==> config.mk <==
export PLATFORM = asap7
export DESIGN_NAME = nocr_router_ctrl
export DESIGN_NICKNAME = d
export VERILOG_FILES = /design/src/rtl/nocr_router_ctrl.sv
export SDC_FILE = /design/constraint.sdc
export NUM_CORES = 1
export LEC_CHECK = 0
export BUFFER_PORTS_ARGS = -buffer_cell BUFx4_ASAP7_75t_R
export CAP_MARGIN = 20
export CORE_ASPECT_RATIO = 2
export CORE_MARGIN = 1
export CORE_UTILIZATION = 36
export CORNER = TC
export DETAILED_ROUTE_END_ITERATION = 6
export HOLD_SLACK_MARGIN = 15.0
export PLACE_DENSITY = 0.73
export SLEW_MARGIN = 20
export SYNTH_ARGS = -nofsm -noshare
export SYNTH_HDL_FRONTEND = slang
export SYNTH_SLANG_ARGS = --single-unit
==> constraint.sdc <==
# times in ps, capacitances in fF
create_clock -name clk -period 310 [get_ports clk]
set_input_delay 62 -clock clk [delete_from_list [all_inputs] [get_ports clk]]
set_output_delay 62 -clock clk [all_outputs]
set_load 1 [all_outputs]
==> src/rtl/nocr_router_ctrl.sv <==
// Packet router controller: decodes a target index from the packet address,
// forwards the request, and returns the response or a DECERR/TIMEOUT error.
module nocr_router_ctrl #(
    parameter int                 NUM_TGT     = 4,
    parameter int                 ADDR_W      = 16,
    parameter int                 DATA_W      = 32,
    parameter int                 TIMEOUT     = 64,
    parameter logic [NUM_TGT-1:0] TGT_EN_MASK = '1
) (
    input  logic                      clk,
    input  logic                      reset,
    input  logic                      pkt_valid,
    output logic                      pkt_ready,
    input  logic [ADDR_W-1:0]         pkt_addr,
    input  logic [DATA_W-1:0]         pkt_data,
    input  logic                      pkt_we,
    output logic [NUM_TGT-1:0]        tgt_req_valid,
    input  logic [NUM_TGT-1:0]        tgt_req_ready,
    output logic [ADDR_W-1:0]         tgt_addr,
    output logic [DATA_W-1:0]         tgt_data,
    output logic                      tgt_we,
    input  logic [NUM_TGT-1:0]        tgt_resp_valid,
    input  logic [NUM_TGT*DATA_W-1:0] tgt_resp_data,
    output logic                      resp_valid,
    input  logic                      resp_ready,
    output logic [DATA_W-1:0]         resp_data,
    output logic [1:0]                resp_err,
    output logic [7:0]                err_cnt
);

    localparam int IDX_W = $clog2(NUM_TGT);
    localparam int NSLOT = 1 << IDX_W;
    localparam int CNT_W = $clog2(TIMEOUT + 1);
    // Slots beyond NUM_TGT read as unpopulated, so one lookup covers both checks.
    localparam logic [NSLOT-1:0] EN_EXT   = NSLOT'(TGT_EN_MASK);
    localparam logic [CNT_W-1:0] CNT_LAST = CNT_W'(TIMEOUT - 1);

    localparam logic [1:0] ERR_OK  = 2'b00;
    localparam logic [1:0] ERR_DEC = 2'b01;
    localparam logic [1:0] ERR_TMO = 2'b10;

    typedef enum logic [2:0] {
        IDLE      = 3'd0,
        DECODE    = 3'd1,
        REQ       = 3'd2,
        WAIT_RESP = 3'd3,
        RESP      = 3'd4
    } state_t;

    state_t             state;
    state_t             state_nxt;
    logic [CNT_W-1:0]   cnt;
    logic [IDX_W-1:0]   idx;
    logic               pkt_ok;
    logic               sel_ready;
    logic               sel_resp;
    logic [DATA_W-1:0]  sel_data;
    logic               tmo;

    assign idx    = tgt_addr[ADDR_W-1 -: IDX_W];
    assign pkt_ok = EN_EXT[idx];
    assign tmo    = (cnt >= CNT_LAST);

    always_comb begin
        sel_ready = 1'b0;
        sel_resp  = 1'b0;
        sel_data  = '0;
        for (int i = 0; i < NUM_TGT; i++) begin
            if (idx == IDX_W'(i)) begin
                sel_ready = tgt_req_ready[i];
                sel_resp  = tgt_resp_valid[i];
                sel_data  = tgt_resp_data[i*DATA_W +: DATA_W];
            end
        end
    end

    always_ff @(posedge clk or posedge reset) begin
        if (reset) state <= IDLE;
        else       state <= state_nxt;
    end

    always_comb begin
        state_nxt = IDLE;
        case (state)
            IDLE:      state_nxt = pkt_valid ? DECODE : IDLE;
            DECODE:    state_nxt = pkt_ok ? REQ : RESP;
            REQ: begin
                if (sel_ready)  state_nxt = WAIT_RESP;
                else if (tmo)   state_nxt = RESP;
                else            state_nxt = REQ;
            end
            WAIT_RESP: begin
                if (sel_resp || tmo) state_nxt = RESP;
                else                 state_nxt = WAIT_RESP;
            end
            RESP:      state_nxt = resp_ready ? IDLE : RESP;
            default:   state_nxt = IDLE;
        endcase
    end

    always_comb begin
        pkt_ready     = (state == IDLE);
        resp_valid    = (state == RESP);
        tgt_req_valid = '0;
        for (int i = 0; i < NUM_TGT; i++) begin
            tgt_req_valid[i] = (state == REQ) && (idx == IDX_W'(i));
        end
    end

    always_ff @(posedge clk or posedge reset) begin
        if (reset) begin
            tgt_addr  <= '0;
            tgt_data  <= '0;
            tgt_we    <= 1'b0;
            cnt       <= '0;
            resp_data <= '0;
            resp_err  <= ERR_OK;
            err_cnt   <= '0;
        end else begin
            if (state == IDLE && pkt_valid) begin
                tgt_addr <= pkt_addr;
                tgt_data <= pkt_data;
                tgt_we   <= pkt_we;
            end

            if (state == REQ || state == WAIT_RESP) cnt <= cnt + 1'b1;
            else                                    cnt <= '0;

            if (state == DECODE && !pkt_ok) begin
                resp_data <= '0;
                resp_err  <= ERR_DEC;
            end else if (state == REQ && !sel_ready && tmo) begin
                resp_data <= '0;
                resp_err  <= ERR_TMO;
            end else if (state == WAIT_RESP) begin
                // A response on the last counted cycle wins over the timeout.
                if (sel_resp) begin
                    resp_data <= sel_data;
                    resp_err  <= ERR_OK;
                end else if (tmo) begin
                    resp_data <= '0;
                    resp_err  <= ERR_TMO;
                end
            end

            if (state == RESP && resp_ready && resp_err != ERR_OK
                && err_cnt != 8'hFF) begin
                err_cnt <= err_cnt + 8'd1;
            end
        end
    end

endmodule

==> metrics <==
Tightest Pin Transition=82.2 ps; DR iter-0 viols=122; Worst R2R Setup Slack=8 ps; Rows=82; CP Data Required Time=248 ps; Worst-Skew Late Latency=57 ps; reg-to-reg startpoint=tgt_addr[14]$_DFFE_PP0P_; total congestion overflow=0; fin crit share=0.983; Static Leakage=106 nW; Synth async-reset ratio=1.00; post-DP HPWL=2.14 mm; Int Pwr=1.73 mW; DR WL/cell=2.12 µm; Vias=7636; Max Slew Vio Count=0; Psw=0.957 mW; Die H=24.5 µm; core area=247 µm²; Max VDD drop=12.1 mV; ant diodes=0; average size of a mapped cell=0.127 µm²; Hold Crit Class=in -> async; Worst Path Class, Setup=reg -> out; largest net degree at the start of global routing=46; Area growth syn-to-layout=45.3%; Clock Path Buffers=2; Sw Share=0.357; Gate power share=0.639; Synth Flop Type=DFFASRHQNx1; Cell variety after synth=28; Post-Syn Instances=716; DP Worst Slack=19.8 ps; CP max FO=33; CTS tree=done; Synth top area share=0.417; FF-to-FF path depth=8; critical path arrival=243 ps; Max Clk Rate=3280 MHz; vias per cell=6.02; setup violators final=0; YS warnings=1; sequential share of power=0.263; status=finished, final reports clean; clock network power share=0.098; GRT Resource Usage Total=0.103; top-count cell post-synth=INVx1; Setup WS post-layout=5.29 ps; final hold vios=0; number of CTS-inserted buffers=9; first-pass GRT wire length=4.14 mm; H-tree depth=3; startpoint types=flop; Power per Cell Area=20300 nW/µm²; Rel. slew slack=0.743; Seq/Total Area, Yosys=0.417; register bit count reported by yosys=100; WL final=2.69 mm; unrepaired setup endpoints after global routing=true; vias in the first global route=7442; GPL Wtd Cong=0.569; biggest area consumer among synthesized cells=DFFASRHQNx1; Initial Util=0.367; top cells by count, synth=132 x INVx1, 100 x DFFASRHQNx1, 82 x AO21x1; I/O Buffers=284; Die Wd=13.2 µm; I/O Pins=286; top cells by area, synth=DFFASRHQNx1 42%, OAI21x1 8.7%, AO21x1 7.9%; die area=324 µm²; r2r endpoint=resp_data[7]$_DFFE_PP0P_; Clock Tree Root=BUFx8; clk slew on worst S/H paths=19 ps; Worst Setup End Kind=output pin; CTS sink count=100; Post-DRT Antenna Nets=0; # DRC=0; Final min period=305 ps; MaxCap Viol Count=0; Pre-Repair DR Iteration Count=2; synthesized cell area=90.9 µm²; share of cells above drive strength 1=0.471; Final Net Count=1290; Final Hold Slack=24.1 ps; Clock Skews=3.48 ps
power groups by stage:
stage | registers (mW) | logic [mW] | clock network [mW]
floorplan | 0.708 | 1.19 | 0
global placement | 0.720 | 1.65 | 0
detailed placement | 0.721 | 1.66 | 0
CTS | 0.708 | 1.72 | 0.268
global route | 0.716 | 1.80 | 0.279
finish | 0.706 | 1.71 | 0.262
state kept, by name (all words and copies together) (netlist names):
name,count
resp_err,1
err_cnt,8
resp_data,32
cnt,7
tgt_addr,16
state,3
tgt_we,1
tgt_data,32
cell usage in the layout (no fill, tap or decap), types with 2 or more instances in the layout:
cell,Yosys,layout
AND2x2,3,3
AND3x1,12,12
AO21x1,82,82
BUFx10,0,4
BUFx12f,3,2
BUFx2,35,2
BUFx3,9,23
BUFx4,0,282
BUFx4f,5,6
BUFx6f,2,12
BUFx8,0,9
DFFASRHQNx1,100,100
INVx1,132,130
INVx2,1,2
INVx3,1,3
NAND2x1,42,42
NOR2x1,4,4
OA211x2,38,38
OA21x2,53,53
OAI21x1,68,68
OR2x2,67,67
OR3x1,43,43
OR5x1,2,2
TIEHIx1,1,100
XNOR2x2,6,6
XOR2x2,2,2
worst max-delay path: stages, from the launching register on:
cell and delay [ps]:
DFFASRHQNx1 78, INVx2 18, BUFx6f 27, AND3x1 34
BUFx4f 19
timing repair:
item | in CTS | in global routing
endpoints found under the setup margin | 6 | 35
gates cloned | 3 | 0
resized for setup | 10 | 10
pin swaps | 0 | 9
hold buffers | 0 | 0
setup buffers | 9 | 2
worst max path at each step:
stage / startpoint / endpoint / slack (ps) / cells past startpoint
2_1_floorplan: err_cnt[1]$_DFFE_PP0P_ / err_cnt[7]$_DFFE_PP0P_ / 39 / 5
3_3_place_gp: tgt_addr[14]$_DFFE_PP0P_ / resp_data[2]$_DFFE_PP0P_ / 17 / 7
3_5_place_dp: cnt[2]$_DFF_PP0_ / resp_err[1]$_DFFE_PP0P_ / 20 / 6
4_1_cts: tgt_addr[15]$_DFFE_PP0P_ / tgt_req_valid[1] / 2 / 3
5_1_grt: state[2]$_DFF_PP0_ / tgt_req_valid[2] / -4 / 5
6_report: tgt_addr[15]$_DFFE_PP0P_ / tgt_req_valid[3] / 5 / 4
cell families after synthesis:
| kind of cell | after synthesis | share of synthesized area |
|---|---|---|
| AO/OA/AOI/OAI | 242 | 0.276 |
| XOR/XNOR | 8 | 0.0141 |
| buffers and inverters | 188 | 0.120 |
| flip-flops | 100 | 0.417 |
| other | 2 | 0.000963 |
| AND/OR/NAND/NOR | 176 | 0.171 |
per-stage QoR:
step           instance area (µm²)  TNS (ps)  instances  utilization  total power [mW]
2_1_floorplan                 95.2         0        815            -              1.89
3_3_place_gp                   128         0       1240        0.516              2.37
3_5_place_dp                   128         0       1240        0.516              2.38
4_1_cts                        131         0       1267        0.531              2.70
5_1_grt                        132     -18.9       1269        0.534              2.80
6_report                       132         0       1269        0.534              2.68
layer usage:
layer | share of wire | routed length, µm | GRT usage
M4 | 0.12 | 319 | 0.0482
M6 | 0 | 0 | 0
M2 | 0.31 | 843 | 0.189
M7 | 0 | 0 | 0
M5 | 0.052 | 140 | 0.0378
M3 | 0.52 | 1390 | 0.227
final cells by class:
| class | count | area [µm²] |
|---|---|---|
| fill | 1301 | 115 |
| multi-input combinational | 426 | 42.0 |
| sequential | 100 | 37.9 |
| timing repair buffer | 329 | 34.5 |
| inverter | 134 | 6.20 |
| tap | 164 | 4.78 |
| tie | 101 | 4.42 |
| clock buffer | 12 | 2.06 |
| clock inverter | 3 | 0.233 |
No activity file was read; power rests on OpenSTA's default activity.
